===== config.mk =====
export PLATFORM = asap7
export DESIGN_NAME = csr_file
export DESIGN_NICKNAME = d
export VERILOG_FILES = /design/src/rtl/csr_pkg.sv /design/src/rtl/csr_counter64.sv /design/src/rtl/csr_file.sv
export SDC_FILE = /design/constraint.sdc
export NUM_CORES = 1
export LEC_CHECK = 0
export ABC_AREA = 1
export CAP_MARGIN = 20
export CELL_PAD_IN_SITES_DETAIL_PLACEMENT = 1
export CELL_PAD_IN_SITES_GLOBAL_PLACEMENT = 2
export CORE_ASPECT_RATIO = 0.5
export CORE_UTILIZATION = 38
export CORNER = TC
export DETAILED_ROUTE_END_ITERATION = 8
export DONT_BUFFER_PORTS = 1
export PLACE_DENSITY = 0.8
export SLEW_MARGIN = 10
export SYNTH_ARGS = -nofsm -noshare
export SYNTH_HDL_FRONTEND = slang
export SYNTH_SLANG_ARGS = --single-unit

===== constraint.sdc =====
# times in ps, capacitances in fF
create_clock -name clk_i -period 350 [get_ports clk_i]
set_clock_uncertainty 15 [all_clocks]
set_input_delay 17.5 -clock clk_i [delete_from_list [all_inputs] [get_ports clk_i]]
set_output_delay 17.5 -clock clk_i [all_outputs]
set_load 10 [all_outputs]

===== src/rtl/csr_pkg.sv =====
// -----------------------------------------------------------------------------
// csr_pkg
// Shared definitions for the machine-mode CSR file:
//   - CSR address constants for every implemented register
//   - CSR operation encodings (funct3[1:0])
//   - mstatus bit positions
//   - synchronous exception cause codes
//   - helper that applies a CSR read-modify-write operation
// -----------------------------------------------------------------------------
package csr_pkg;

    // Machine-mode trap setup / handling
    localparam logic [11:0] CSR_MSTATUS   = 12'h300;
    localparam logic [11:0] CSR_MISA      = 12'h301;
    localparam logic [11:0] CSR_MIE       = 12'h304;
    localparam logic [11:0] CSR_MTVEC     = 12'h305;
    localparam logic [11:0] CSR_MSCRATCH  = 12'h340;
    localparam logic [11:0] CSR_MEPC      = 12'h341;
    localparam logic [11:0] CSR_MCAUSE    = 12'h342;
    localparam logic [11:0] CSR_MTVAL     = 12'h343;
    localparam logic [11:0] CSR_MIP       = 12'h344;

    // Machine counters (writable)
    localparam logic [11:0] CSR_MCYCLE    = 12'hB00;
    localparam logic [11:0] CSR_MINSTRET  = 12'hB02;
    localparam logic [11:0] CSR_MCYCLEH   = 12'hB80;
    localparam logic [11:0] CSR_MINSTRETH = 12'hB82;

    // User-level read-only counter aliases
    localparam logic [11:0] CSR_CYCLE     = 12'hC00;
    localparam logic [11:0] CSR_INSTRET   = 12'hC02;
    localparam logic [11:0] CSR_CYCLEH    = 12'hC80;
    localparam logic [11:0] CSR_INSTRETH  = 12'hC82;

    // Machine information registers (read-only)
    localparam logic [11:0] CSR_MVENDORID = 12'hF11;
    localparam logic [11:0] CSR_MARCHID   = 12'hF12;
    localparam logic [11:0] CSR_MIMPID    = 12'hF13;
    localparam logic [11:0] CSR_MHARTID   = 12'hF14;

    // CSR operation, taken from funct3[1:0] of the CSR instruction
    typedef enum logic [1:0] {
        OP_NONE = 2'b00,
        OP_RW   = 2'b01,
        OP_RS   = 2'b10,
        OP_RC   = 2'b11
    } csr_op_e;

    // mstatus fields that exist in this machine-only implementation
    localparam int MSTATUS_MIE    = 3;
    localparam int MSTATUS_MPIE   = 7;
    localparam int MSTATUS_MPP_LO = 11;
    localparam int MSTATUS_MPP_HI = 12;

    // Synchronous exception causes raised by the pipeline
    localparam logic [31:0] CAUSE_INST_MISALIGNED  = 32'd0;
    localparam logic [31:0] CAUSE_ILLEGAL_INST     = 32'd2;
    localparam logic [31:0] CAUSE_LOAD_MISALIGNED  = 32'd4;
    localparam logic [31:0] CAUSE_STORE_MISALIGNED = 32'd6;

    // Counter instance indices inside csr_file
    localparam int NUM_CNT     = 2;
    localparam int CNT_CYCLE   = 0;
    localparam int CNT_INSTRET = 1;

    // New CSR value produced by a read-modify-write operation
    function automatic logic [31:0] csr_apply_op(
        input csr_op_e     op,
        input logic [31:0] old_val,
        input logic [31:0] operand
    );
        logic [31:0] result;
        case (op)
            OP_RW:   result = operand;
            OP_RS:   result = old_val | operand;
            OP_RC:   result = old_val & ~operand;
            default: result = old_val;
        endcase
        return result;
    endfunction

endpackage


===== src/rtl/csr_counter64.sv =====
// -----------------------------------------------------------------------------
// csr_counter64
// 64-bit free-running counter with an increment enable and independent
// 32-bit write ports for the low and high halves.
//   clk_i     clock
//   rst_i     synchronous active-low reset, clears the counter
//   inc_i     add one this cycle
//   wr_lo_i   load wdata_i into bits [31:0]
//   wr_hi_i   load wdata_i into bits [63:32]
//   wdata_i   write value
//   count_o   current count
// A written half takes the written value as-is (no increment applied); the
// other half takes its part of count+inc so that a carry out of a written
// low half still reaches the high half consistently.
// -----------------------------------------------------------------------------
module csr_counter64 (
    input  logic        clk_i,
    input  logic        rst_i,
    input  logic        inc_i,
    input  logic        wr_lo_i,
    input  logic        wr_hi_i,
    input  logic [31:0] wdata_i,
    output logic [63:0] count_o
);

    logic [63:0] count_reg;
    logic [63:0] count_next;
    logic [63:0] count_inc;

    always_comb begin
        count_inc  = count_reg + {63'd0, inc_i};
        count_next = count_inc;
        if (wr_lo_i) begin
            count_next[31:0] = wdata_i;
        end
        if (wr_hi_i) begin
            count_next[63:32] = wdata_i;
        end
    end

    always_ff @(posedge clk_i) begin
        if (!rst_i) begin
            count_reg <= '0;
        end else begin
            count_reg <= count_next;
        end
    end

    assign count_o = count_reg;

endmodule


===== src/rtl/csr_file.sv =====
// -----------------------------------------------------------------------------
// csr_file
// Machine-mode CSR register file and trap-state holder. Writeback issues CSR
// accesses, trap entries and MRETs; this block returns the old CSR value,
// flags illegal accesses and owns the cycle / instret counters.
//   clk_i        clock
//   rst_i        synchronous active-low reset
//   addr_i       CSR address
//   data_i       write operand (rs1 or zero-extended uimm)
//   op_i         01 RW, 10 RS, 11 RC, 00 none
//   is_csr_i     valid CSR instruction in writeback
//   we_exc_i     trap entry this cycle
//   mcause_d_i   cause latched on trap
//   mepc_d_i     faulting PC latched on trap
//   mtval_d_i    trap value latched on trap
//   mret_i       MRET in writeback
//   retire_i     an instruction retires this cycle
//   data_out_o   pre-write CSR value (combinational)
//   mtvec_o      current mtvec (registered)
//   mepc_o       current mepc, MRET target (registered)
//   illegal_o    illegal CSR access (combinational)
// -----------------------------------------------------------------------------
module csr_file
    import csr_pkg::*;
#(
    parameter logic [31:0] HART_ID     = 32'd0,
    parameter logic [31:0] MISA_VALUE  = 32'h4000_0100,
    parameter logic [31:0] MTVEC_RESET = 32'h0000_0000
) (
    input  logic        clk_i,
    input  logic        rst_i,
    input  logic [11:0] addr_i,
    input  logic [31:0] data_i,
    input  logic [1:0]  op_i,
    input  logic        is_csr_i,
    input  logic        we_exc_i,
    input  logic [31:0] mcause_d_i,
    input  logic [31:0] mepc_d_i,
    input  logic [31:0] mtval_d_i,
    input  logic        mret_i,
    input  logic        retire_i,
    output logic [31:0] data_out_o,
    output logic [31:0] mtvec_o,
    output logic [31:0] mepc_o,
    output logic        illegal_o
);

    // ------------------------------------------------------------------
    // Architectural state
    // ------------------------------------------------------------------
    logic        mstatus_mie_reg,  mstatus_mie_next;
    logic        mstatus_mpie_reg, mstatus_mpie_next;
    logic [31:0] mie_reg,      mie_next;
    logic [31:0] mtvec_reg,    mtvec_next;
    logic [31:0] mscratch_reg, mscratch_next;
    logic [31:0] mepc_reg,     mepc_next;
    logic [31:0] mcause_reg,   mcause_next;
    logic [31:0] mtval_reg,    mtval_next;

    csr_op_e     op;
    logic [31:0] mstatus_rd;
    logic [31:0] rdata;
    logic        addr_impl;
    logic        write_attempt;
    logic        illegal;
    logic        csr_wr_en;
    logic [31:0] wval;

    // Counter plumbing, indexed by CNT_CYCLE / CNT_INSTRET
    logic [NUM_CNT-1:0] cnt_inc;
    logic [NUM_CNT-1:0] cnt_wr_lo;
    logic [NUM_CNT-1:0] cnt_wr_hi;
    logic [63:0]        cnt_val [NUM_CNT];

    assign op = csr_op_e'(op_i);

    // ------------------------------------------------------------------
    // Read path: zero-latency mux; also identifies implemented addresses
    // ------------------------------------------------------------------
    always_comb begin
        mstatus_rd                                = '0;
        mstatus_rd[MSTATUS_MPP_HI:MSTATUS_MPP_LO] = 2'b11;
        mstatus_rd[MSTATUS_MPIE]                  = mstatus_mpie_reg;
        mstatus_rd[MSTATUS_MIE]                   = mstatus_mie_reg;
    end

    always_comb begin
        rdata     = '0;
        addr_impl = 1'b1;
        case (addr_i)
            CSR_MSTATUS:                 rdata = mstatus_rd;
            CSR_MISA:                    rdata = MISA_VALUE;
            CSR_MIE:                     rdata = mie_reg;
            CSR_MTVEC:                   rdata = mtvec_reg;
            CSR_MSCRATCH:                rdata = mscratch_reg;
            CSR_MEPC:                    rdata = mepc_reg;
            CSR_MCAUSE:                  rdata = mcause_reg;
            CSR_MTVAL:                   rdata = mtval_reg;
            CSR_MIP:                     rdata = '0;
            CSR_MCYCLE,   CSR_CYCLE:     rdata = cnt_val[CNT_CYCLE][31:0];
            CSR_MCYCLEH,  CSR_CYCLEH:    rdata = cnt_val[CNT_CYCLE][63:32];
            CSR_MINSTRET, CSR_INSTRET:   rdata = cnt_val[CNT_INSTRET][31:0];
            CSR_MINSTRETH, CSR_INSTRETH: rdata = cnt_val[CNT_INSTRET][63:32];
            CSR_MVENDORID, CSR_MARCHID, CSR_MIMPID: rdata = '0;
            CSR_MHARTID:                 rdata = HART_ID;
            default:                     addr_impl = 1'b0;
        endcase
    end

    // ------------------------------------------------------------------
    // Access legality and write value
    // ------------------------------------------------------------------
    // RS/RC with a zero operand only reads, so it is legal on read-only CSRs.
    assign write_attempt = (op == OP_RW) ||
                           (((op == OP_RS) || (op == OP_RC)) && (data_i != 32'd0));

    // Address space 0xC00-0xFFF is read-only by encoding.
    assign illegal = is_csr_i &&
                     (!addr_impl || ((addr_i[11:10] == 2'b11) && write_attempt));

    assign csr_wr_en = is_csr_i && (op != OP_NONE) && !illegal && !we_exc_i;
    assign wval      = csr_apply_op(op, rdata, data_i);

    // ------------------------------------------------------------------
    // Next-state: trap entry > MRET > CSR write
    // ------------------------------------------------------------------
    always_comb begin
        mstatus_mie_next  = mstatus_mie_reg;
        mstatus_mpie_next = mstatus_mpie_reg;
        mie_next          = mie_reg;
        mtvec_next        = mtvec_reg;
        mscratch_next     = mscratch_reg;
        mepc_next         = mepc_reg;
        mcause_next       = mcause_reg;
        mtval_next        = mtval_reg;

        if (we_exc_i) begin
            mepc_next         = mepc_d_i & ~32'h3;
            mcause_next       = mcause_d_i;
            mtval_next        = mtval_d_i;
            mstatus_mpie_next = mstatus_mie_reg;
            mstatus_mie_next  = 1'b0;
        end else begin
            if (mret_i) begin
                mstatus_mie_next  = mstatus_mpie_reg;
                mstatus_mpie_next = 1'b1;
            end else if (csr_wr_en && (addr_i == CSR_MSTATUS)) begin
                mstatus_mie_next  = wval[MSTATUS_MIE];
                mstatus_mpie_next = wval[MSTATUS_MPIE];
            end

            if (csr_wr_en) begin
                case (addr_i)
                    CSR_MIE:      mie_next      = wval;
                    CSR_MTVEC:    mtvec_next    = wval & ~32'h3;
                    CSR_MSCRATCH: mscratch_next = wval;
                    CSR_MEPC:     mepc_next     = wval & ~32'h3;
                    CSR_MCAUSE:   mcause_next   = wval;
                    CSR_MTVAL:    mtval_next    = wval;
                    default:      ;
                endcase
            end
        end
    end

    always_ff @(posedge clk_i) begin
        if (!rst_i) begin
            mstatus_mie_reg  <= 1'b0;
            mstatus_mpie_reg <= 1'b0;
            mie_reg          <= '0;
            mtvec_reg        <= MTVEC_RESET;
            mscratch_reg     <= '0;
            mepc_reg         <= '0;
            mcause_reg       <= '0;
            mtval_reg        <= '0;
        end else begin
            mstatus_mie_reg  <= mstatus_mie_next;
            mstatus_mpie_reg <= mstatus_mpie_next;
            mie_reg          <= mie_next;
            mtvec_reg        <= mtvec_next;
            mscratch_reg     <= mscratch_next;
            mepc_reg         <= mepc_next;
            mcause_reg       <= mcause_next;
            mtval_reg        <= mtval_next;
        end
    end

    // ------------------------------------------------------------------
    // 64-bit counters
    // ------------------------------------------------------------------
    // A trapping instruction does not retire, so trap entry masks retire_i.
    assign cnt_inc[CNT_CYCLE]   = 1'b1;
    assign cnt_inc[CNT_INSTRET] = retire_i && !we_exc_i;

    assign cnt_wr_lo[CNT_CYCLE]   = csr_wr_en && (addr_i == CSR_MCYCLE);
    assign cnt_wr_hi[CNT_CYCLE]   = csr_wr_en && (addr_i == CSR_MCYCLEH);
    assign cnt_wr_lo[CNT_INSTRET] = csr_wr_en && (addr_i == CSR_MINSTRET);
    assign cnt_wr_hi[CNT_INSTRET] = csr_wr_en && (addr_i == CSR_MINSTRETH);

    generate
        for (genvar gi = 0; gi < NUM_CNT; gi++) begin : g_cnt
            csr_counter64 u_cnt (
                .clk_i   (clk_i),
                .rst_i   (rst_i),
                .inc_i   (cnt_inc[gi]),
                .wr_lo_i (cnt_wr_lo[gi]),
                .wr_hi_i (cnt_wr_hi[gi]),
                .wdata_i (wval),
                .count_o (cnt_val[gi])
            );
        end
    endgenerate

    // ------------------------------------------------------------------
    // Outputs
    // ------------------------------------------------------------------
    assign data_out_o = rdata;
    assign illegal_o  = illegal;
    assign mtvec_o    = mtvec_reg;
    assign mepc_o     = mepc_reg;

endmodule


==> run_results.csv, run 1 <==
group,metric,value,unit
status,outcome,"finished with violations",
status,violations,"hold timing, slew limit, setup timing",
power,powerDensity,5290,mW/mm^2
critical_path,critPathRequiredTime,403,ps
yosys,ys_types,35,
sta,hold_viol,3,
placed_design,place_inst,3926,
critical_path,max_stage_delay,66,ps
drt,drt_wl_total,16000,microns
placed_design,hpwl,12300,microns
sta,fmax,2570,MHz
job,cap_violations,0,
global_routing,grt_use_total,15.8,%
yosys,yosysMostFrequentCell,"NOR2x1",
placed_design,numPortBuffers,0,
finish,nets,4433,
cts,cts.sink_count,318,
power,p_clk_share,37.2,%
sta,max-slew-margin-rel,-19.2,%
cts,htree_levels,1,
floorplanning,die_h,24.8,microns
global_routing,overflow,0,
power,leakage,513,nW
power,p_int,1.90,mW
sta,rsz0062_at_grt,"yes",
floorplanning,dieArea,0.00118,sq mm
yosys,ys_seq_area_share,23.6,%
power,finalPower,2.68,mW
power,combPwrFrac,21.4,%
critical_path,worst_path_most_repeated_cell,"BUFx24",
finish,largest_reg_flops,128,
sta,fin_crit,390,ps
sta,worst_pin_slew,381,ps
critical_path,crit_chain,"BUFx2 -> BUFx5 -> BUFx24 -> BUFx24 -> BUFx24 -> BUFx24 -> OAI21x1 -> NOR2x1",
drt,avgRoutedWirePerCell,3.54,microns
drt,drt_iter0_markers,418,
drt,num_vias,35400,
cts,cts_buffers,19,
cts,clk_pin_slew,18,ps
yosys,netlist_instances,3334,
floorplanning,die_x,47.5,microns
floorplanning,start_util,38.6,%
cts,cts_tree,"done",
placed_design,place_congestion,0.667,
power,vdd_drop_max,4.26,mV
global_routing,grt_pass1_vias,31900,
yosys,synthTopCellsByCount,"NOR2x1 (625), INVx1 (446), OAI21x1 (373)",
yosys,synth.largest_area_cell,"DFFHQNx1",
yosys,synth.ff_latch_count,318,
critical_path,crit_family,"buffers and inverters",
drt,final_antenna_net_count,0,
critical_path,cp.arrival,443,ps
finish,num_antenna_cells,0,
yosys,syn_area_per_cell,0.118,sq um
sta,drv_slew,41,
sta,timing.final.crit_share,111,%
cts,cts-root-buf,"BUFx16f",
floorplanning,io_pins,245,
finish,area_growth_syn_to_layout,29.1,%
yosys,ys_top_cells_by_area,"DFFHQNx1 (24%), NAND3x1 (14%), NOR2x1 (14%), OAI21x1 (11%), NAND2x1 (8.1%)",
critical_path,path_max_fanout,68,
placed_design,dpl_cell_area,452,sq um
global_routing,grt_pass1_wl,21800,microns
drt,drcViolationCount,0,
global_routing,grt_max_degree,117,
drt,drt-vias-per-instance,7.87,
critical_path,crit_path_end_kind,"flop",
drt,dr.pass1.iters,6,
cts,cts_max_path_buffers,3,
floorplanning,core-area,0.00102,sq mm
yosys,synth.cell_area,393,sq um
finish,finalInstanceArea,508,sq um
finish,nFillCells,6984,
finish,layout-drive-gt1-share,35.6,%
critical_path,crit_type,"in -> reg",
critical_path,critPathLaunchType,"input pin",
power,p_sw,0.787,mW
floorplanning,num_rows,83,
cts,insertion_delay,84,ps
yosys,synth_ff_type,"DFFHQNx1",
power,p_sw_share,29.3,%
yosys,yosysWarnings,1,
sta,fin_hold_ws,-3.58,ps
sta,setup_viol,61,
sta,timing.final.ws_setup,-39.5,ps
critical_path,cp_slowest_cell,"BUFx24",
finish,stdcell_count,4502,
power,power_frac_seq,41.4,%
yosys,ys_async_sr_fraction,0,%
min_path,hold_path_class,"in -> reg",
critical_path,crit_buf_inv,6,
yosys,synth_top_area_share,23.6,%
==> worst paths after layout <==
path	start	end	slack, ps	cells past startpoint
worst max-delay path	rst_i	g_cnt[1].u_cnt.count_o[58]	-40	8
worst min-delay path	data_i[11]	mtvec_o[11]	-4	6
worst max register to register	g_cnt[0].u_cnt.count_o[1]	g_cnt[0].u_cnt.count_o[38]	-2	11
worst min register to register	mscratch_reg[25]	mscratch_reg[25]	39	1
==> logic make-up after synthesis <==
kind of cell	synth area share, %
and+or+nand+nor	43.6
other	0.0111
AOI/OAI and AO/OA	19.7
DFF	23.6
xor gates and xnor gates	4.24
buffers and inverters	8.85
==> worst register-to-register path, stage delays in order, from the launching register on <==
cell and delay, ps:
DFFHQNx1 65, NOR2x2 25, NAND2x1 26, NOR2x1 23
NAND3x1 36, INVx2 18, BUFx6f 22, NAND2x1 18
NOR2x1 20, XOR2x2 39, OAI21x1 13, AOI21x1 14
==> area by class of cell <==
class                      instances  area, sq um  share of cell area [%]
clock inverter                     5        0.394                  0.0775
tie                                4        0.175                  0.0345
clock buffer                      25         8.79                    1.73
sequential                       318         92.7                    18.3
inverter                         452         20.8                    4.10
tap                              208         6.07                    1.19
timing repair buffer            1123          105                    20.6
multi-input combinational       2367          274                    54.0
==> stage by stage <==
step	utilization (%)	TNS, ps	setup slack [ps]
after global placement	44.4	-5435	-58.8
after CTS	48.9	0	0.170
after detailed placement	44.4	-5853	-59.3
after global routing	49.8	-373	-28.2
final	49.8	-880	-39.5
after floorplan	-	-1989	-19.9
==> cells in the final DEF, fill, tap and decap left out, drive strengths merged, types with 4 or more instances in the layout <==
cell,n
BUF,1148
NOR2,627
INV,457
OAI21,373
NAND2,373
NAND3,343
DFFHQN,318
AOI21,131
AND3,131
XOR2,94
AND2,63
AOI211,61
NOR3,41
OA21,32
AND4,21
AO21,19
AOI22,10
XNOR2,10
OR3,9
OAI22,9
OR5,8
OR4,4
TIELO,4
==> routing by layer <==
metal  up-vias  track usage (%)  wire, microns
M7           -                0              0
M6           0                0              4
M5           4             3.44            605
M4         401             5.82           2210
M3        2488             31.6           7440
M2       20000             35.9           5690
M1       12600                -              -
==> power by group through the flow <==
stage	registers [mW]	clock network, mW	logic (mW)
finish	1.11	0.998	0.575
floorplan	1.15	0	0.319
CTS	1.11	0.984	0.550
global route	1.11	1.02	0.589
detailed placement	1.15	0	0.433
global placement	1.15	0	0.430
==> repair_timing <==
item | CTS | global route
gates cloned | 0 | 1
hold endpoints to repair | 197 | 26
endpoints found under the setup margin | 13 | 248
hold buffers | 481 | 4
pin swaps | 14 | 43
setup buffers | 14 | 56
gates resized for setup | 21 | 79
Power figures use the tool's default switching activity.
==> run 2: changes to the inputs <==
==> constraint.sdc (replaced) <==
# times in ps, capacitances in fF
create_clock -name clk_i -period 350 [get_ports clk_i]
set_clock_uncertainty 15 [all_clocks]
set_input_delay 70 -clock clk_i [delete_from_list [all_inputs] [get_ports clk_i]]
set_output_delay 70 -clock clk_i [all_outputs]
set_load 10 [all_outputs]
==> run_results.csv, run 2 (synthesis results as in run 1) <==
group,metric,value,unit
status,outcome,"finished with violations",
status,violations,"setup timing",
power,p_sw_share,29.4,%
critical_path,crit_path_end_kind,"primary output",
cts,clk_pin_slew,17,ps
power,powerDensity,5170,mW/mm^2
power,finalPower,2.68,mW
placed_design,place_congestion,0.675,
finish,multi_input_area,288,sq um
placed_design,place_ws,-100,ps
floorplanning,die_x,47.5,microns
cts,cts.sink_count,318,
critical_path,max_stage_delay,63,ps
finish,nFillCells,6626,
global_routing,grt_use_total,15.0,%
cts,cts-root-buf,"BUFx16f",
sta,timing.final.crit_share,121,%
drt,drcViolationCount,0,
power,p_sw,0.790,mW
sta,worst_pin_slew,246,ps
drt,drt-vias-per-instance,8.09,
cts,cts_buffers,19,
sta,max-slew-margin-rel,23.1,%
critical_path,crit_type,"in -> out",
cts,insertion_delay,84,ps
critical_path,crit_family,"simple AND/OR/NAND/NOR gates",
global_routing,grt_pass1_wl,20700,microns
sta,fmax,2360,MHz
critical_path,cp_slowest_cell,"OR5x2",
power,leakage,559,nW
finish,utilization,50.9,%
cts,cts_tree,"done",
drt,final_antenna_net_count,0,
critical_path,critPathLaunchType,"input pin",
power,p_clk_share,39.3,%
power,combPwrFrac,19.3,%
drt,drt_iter0_markers,548,
floorplanning,start_util,38.6,%
finish,nets,4161,
drt,drt_wl_total,15800,microns
floorplanning,dieArea,0.00118,sq mm
sta,setup_viol,351,
critical_path,cp.arrival,339,ps
global_routing,grt_max_degree,115,
drt,avgRoutedWirePerCell,3.73,microns
power,power_frac_seq,41.4,%
global_routing,grt_pass1_vias,29700,
floorplanning,die_h,24.8,microns
power,vdd_drop_max,4.80,mV
job,cap_violations,0,
finish,layout-drive-gt1-share,34.9,%
critical_path,critPathRequiredTime,265,ps
floorplanning,num_rows,83,
floorplanning,core-area,0.00102,sq mm
finish,final_cell_mix,"NOR2x1 (523), BUFx3 (432), INVx1 (422)",
sta,drv_slew,0,
critical_path,crit_chain,"AND2x4 -> NAND2x2 -> NAND2x2 -> BUFx4f -> BUFx6f -> NAND3x1 -> NAND2x1 -> OR5x2 -> BUFx6f",
cts,htree_levels,1,
placed_design,hpwl,12200,microns
drt,dr.pass1.iters,8,
drt,num_vias,34300,
min_path,hold_path_class,"in -> reg",
finish,stdcell_count,4233,
placed_design,numPortBuffers,0,
global_routing,overflow,0,
finish,register_area,92.7,sq um
floorplanning,io_pins,245,
finish,area_growth_syn_to_layout,31.9,%
critical_path,crit_buf_inv,3,
power,p_int,1.89,mW
sta,hold_viol,0,
sta,rsz0062_at_grt,"yes",
finish,num_antenna_cells,0,
sta,fin_crit,424,ps
sta,timing.final.ws_setup,-73.6,ps
cts,cts_max_path_buffers,3,
finish,final_common_cell,"NOR2x1",
critical_path,path_max_fanout,6,
placed_design,place_inst,3921,
sta,fin_hold_ws,9.86,ps
finish,largest_reg_flops,128,
==> run 2: changes by cell type in the layout (fill, tap and decap cells not counted), sizes merged <==
cell and change:
INV -1, BUF -272, CKINVDC +3, NOR2 +1
==> run 2: worst paths after layout <==
| path | endpoint | cells past startpoint | slack [ps] | startpoint |
|---|---|---|---|---|
| setup / recovery | data_out_o[7] | 9 | -74 | addr_i[8] |
| hold / removal | mcause_reg[5] | 4 | 10 | mcause_d_i[5] |
| setup reg to reg | mcause_reg[6] | 11 | -13 | g_cnt[0].u_cnt.count_o[6] |
| hold reg to reg | mie_reg[21] | 1 | 39 | mie_reg[21] |
==> run 2: repair_timing <==
item,4_1_cts,5_1_grt
endpoints found under the setup margin,105,346
gates cloned,15,30
pin swaps,110,142
hold buffers,96,0
setup buffers,63,84
hold endpoints to repair,94,0
==> run 2: metrics by stage <==
| stage | TNS, ps | area, sq um |
|---|---|---|
| after detailed placement | -26654 | 453 |
| after global routing | -14017 | 519 |
| after floorplan | -19629 | 405 |
| after global placement | -25406 | 453 |
| final | -14074 | 519 |
| after CTS | -2008 | 491 |
==> run 2: routing by layer <==
metal  wire length [microns]  GRT usage, %  up-vias
M6                        11             0        2
M3                      7360          29.4     2491
M7                         0       0.00952        -
M2                      5550          34.5    19400
M5                       515          2.72       10
M4                      2340          6.73      367
M1                         -             -    12000
==> run 2: final cells by class <==
cell class	count	share of cell area (%)
clock inverters	7	0.270
inverters	452	3.96
multi-input cells	2368	55.5
well taps	208	1.17
tie cells	4	0.0337
clock buffers	26	1.79
flip-flops and latches	318	17.9
repair buffers	850	19.4
==> run 2: worst min-delay path: cells and delay by family <==
family	cells	cell delay (ps)
compound gates	1	14
simple gates	3	35
==> run 2: power groups by stage <==
stage | Combinational [mW] | Clock [mW] | Sequential (mW)
2_1_floorplan | 0.323 | 0 | 1.15
4_1_cts | 0.478 | 1.05 | 1.11
6_report | 0.519 | 1.06 | 1.11
3_3_place_gp | 0.429 | 0 | 1.15
5_1_grt | 0.532 | 1.08 | 1.11
3_5_place_dp | 0.433 | 0 | 1.15
==> run 3: changes to the inputs <==
--- a/config.mk
+++ b/config.mk
@@ -5,7 +5,6 @@
 export SDC_FILE = /design/constraint.sdc
 export NUM_CORES = 1
 export LEC_CHECK = 0
-export ABC_AREA = 1
 export CAP_MARGIN = 20
 export CELL_PAD_IN_SITES_DETAIL_PLACEMENT = 1
 export CELL_PAD_IN_SITES_GLOBAL_PLACEMENT = 2
@@ -14,7 +13,8 @@
 export CORNER = TC
 export DETAILED_ROUTE_END_ITERATION = 8
 export DONT_BUFFER_PORTS = 1
-export PLACE_DENSITY = 0.8
+export PLACE_DENSITY = 0.79
+export RECOVER_POWER = 100
 export SLEW_MARGIN = 10
 export SYNTH_ARGS = -nofsm -noshare
 export SYNTH_HDL_FRONTEND = slang
==> run_results.csv, run 3 <==
group,metric,value,unit
drt,drt_iter0_markers,669,
yosys,synth.cell_area,298,sq um
power,powerDensity,6360,mW/mm^2
cts,clk_pin_slew,18,ps
yosys,synth_xor_area_share,5.32,%
job,cap_violations,0,
floorplanning,dieArea,908,sq um
yosys,synth_top_area_share,31.1,%
finish,register_area,92.7,sq um
global_routing,grt_pass1_vias,24900,
finish,area_growth_syn_to_layout,27.1,%
placed_design,place_ws,-112,ps
cts,cts_tree,"done",
sta,max-slew-margin-rel,4.80,%
global_routing,grt_max_degree,248,
sta,timing.final.crit_share,129,%
yosys,synth_compound_area_share,28.8,%
floorplanning,num_rows,73,
yosys,ys_seq_area_share,31.1,%
status,violations,"setup timing",
critical_path,crit_chain,"OR2x2 -> OR5x1 -> BUFx3 -> BUFx12f -> BUFx12f -> OA33x2 -> AND5x2 -> BUFx3 -> NAND2x2",
yosys,synth_comb_area_leader,"compound AO/OA/AOI/OAI gates",
sta,rsz0062_at_grt,"yes",
cts,cts-root-buf,"BUFx8",
cts,htree_levels,1,
power,leakage,455,nW
critical_path,critPathLaunchType,"input pin",
sta,drv_slew,0,
min_path,hold_path_class,"in -> reg",
critical_path,ff2ff_setup_slack,-66,ps
finish,multi_input_area,190,sq um
drt,num_vias,29200,
drt,drcViolationCount,0,
critical_path,cp_slowest_cell,"OR5x1",
drt,drt_wl_total,13300,microns
sta,fin_crit,450,ps
finish,largest_reg_flops,128,
sta,hold_viol,0,
sta,fmax,2220,MHz
power,vdd_drop_max,3.42,mV
finish,layout-drive-gt1-share,56.9,%
drt,drt-vias-per-instance,9.35,
cts,cts_max_path_buffers,3,
global_routing,grt_pass1_wl,17500,microns
finish,final_common_cell,"BUFx3",
critical_path,crit_path_end_kind,"primary output",
floorplanning,core-area,780,sq um
yosys,ys_top_cells_by_area,"DFFHQNx1 (31%), OA21x2 (6.6%), OA211x2 (6.5%), NAND2x1 (5.7%), OR3x1 (4.3%)",
finish,utilization,48.6,%
yosys,synth.ff_latch_count,318,
yosys,netlist_instances,2363,
critical_path,critPathRequiredTime,265,ps
finish,final_cell_mix,"BUFx3 (406), DFFHQNx1 (318), OA21x2 (193)",
yosys,synthTopCellsByCount,"DFFHQNx1 (318), NAND2x1 (196), OA21x2 (193)",
finish,nets,3078,
critical_path,crit_family,"simple AND/OR/NAND/NOR gates",
yosys,yosys.area_share.simple,27.4,%
yosys,yosysWarnings,1,
floorplanning,start_util,38.2,%
yosys,ys_types,50,
cts,cts_buffers,19,
critical_path,crit_buf_inv,4,
yosys,yosysMostFrequentCell,"DFFHQNx1",
global_routing,grt_use_total,16.3,%
finish,nFillCells,5055,
drt,final_antenna_net_count,0,
drt,dr.pass1.iters,4,
cts,insertion_delay,99,ps
critical_path,crit_type,"in -> out",
yosys,synth.largest_area_cell,"DFFHQNx1",
sta,worst_pin_slew,305,ps
critical_path,path_max_fanout,7,
floorplanning,die_h,21.8,microns
yosys,synth_ff_type,"DFFHQNx1",
floorplanning,die_x,41.6,microns
cts,cts.sink_count,318,
drt,avgRoutedWirePerCell,4.24,microns
sta,setup_viol,319,
critical_path,cp.arrival,365,ps
sta,timing.final.ws_setup,-100,ps
placed_design,numPortBuffers,0,
finish,num_antenna_cells,0,
placed_design,place_congestion,0.662,
global_routing,overflow,0,
yosys,ys_async_sr_fraction,0,%
critical_path,max_stage_delay,54,ps
floorplanning,io_pins,245,
placed_design,hpwl,9570,microns
yosys,synth_adder_area_share,0,%
sta,fin_hold_ws,1.37,ps
status,outcome,"finished with violations",
yosys,syn_area_per_cell,0.126,sq um
## run 3: kinds of logic (layout without fill, tap and decap cells)
kind of cell | count (synthesis) | count (layout)
simple gates | 887 | 887
other cells | 1 | 4
compound gates | 719 | 719
flops | 318 | 318
xor+xnor | 99 | 99
buf+inv | 339 | 915
## run 3: tightest hold or removal path, cell delays in order
cell,delay [ps]
BUFx2,16
AOI21x1,10
BUFx2,17
AOI221x1,13
## run 3: area by class of cell
cell class | count | share of cell area (%)
Inverter | 134 | 1.70
Timing Repair Buffer | 748 | 20.1
Tap cell | 183 | 1.41
Clock buffer | 28 | 2.01
Tie cell | 4 | 0.0462
Clock inverter | 5 | 0.154
Sequential cell | 318 | 24.5
Multi-Input combinational cell | 1705 | 50.1
## run 3: final timing paths
kind	from	endpoint	cells after the start
min	mcause_d_i[26]	mcause_reg[26]	4
min reg2reg	mtval_reg[1]	mtval_reg[1]	1
max	addr_i[4]	data_out_o[13]	9
max reg2reg	g_cnt[0].u_cnt.count_o[7]	g_cnt[0].u_cnt.count_o[43]	9
## run 3: metrics by stage
step / TNS [ps] / cell area (sq um) / cells / power (mW)
after CTS: -6798 / 367 / 3050 / 2.38
after global placement: -30308 / 336 / 2801 / 1.47
final: -12141 / 379 / 3125 / 2.41
after detailed placement: -30738 / 336 / 2801 / 1.47
after floorplan: -26389 / 304 / 2366 / 1.41
after global routing: -11742 / 379 / 3125 / 2.44
## run 3: report_power, final
group | internal, mW | switching, mW | total [mW]
Combinational | 0.174 | 0.210 | 0.384
Clock | 0.469 | 0.436 | 0.905
Sequential | 1.10 | 0.0221 | 1.12
Total | 1.74 | 0.668 | 2.41
## run 3: metal layers
metal	routed length (microns)	GRT usage (%)	up-vias
M6	13	0	2
M4	2280	7.94	415
M5	547	3.50	12
M1	-	-	9761
M7	3	0	-
M3	5970	31.5	2869
M2	4450	36.6	16200
## run 3: timing repair
action / CTS / global route
setup buffers: 72 / 70
endpoints found under the hold margin: 116 / 54
endpoints found under the setup margin: 149 / 300
pin swaps: 270 / 151
cloned: 10 / 18
resized for setup: 141 / 130
hold buffers: 139 / 5
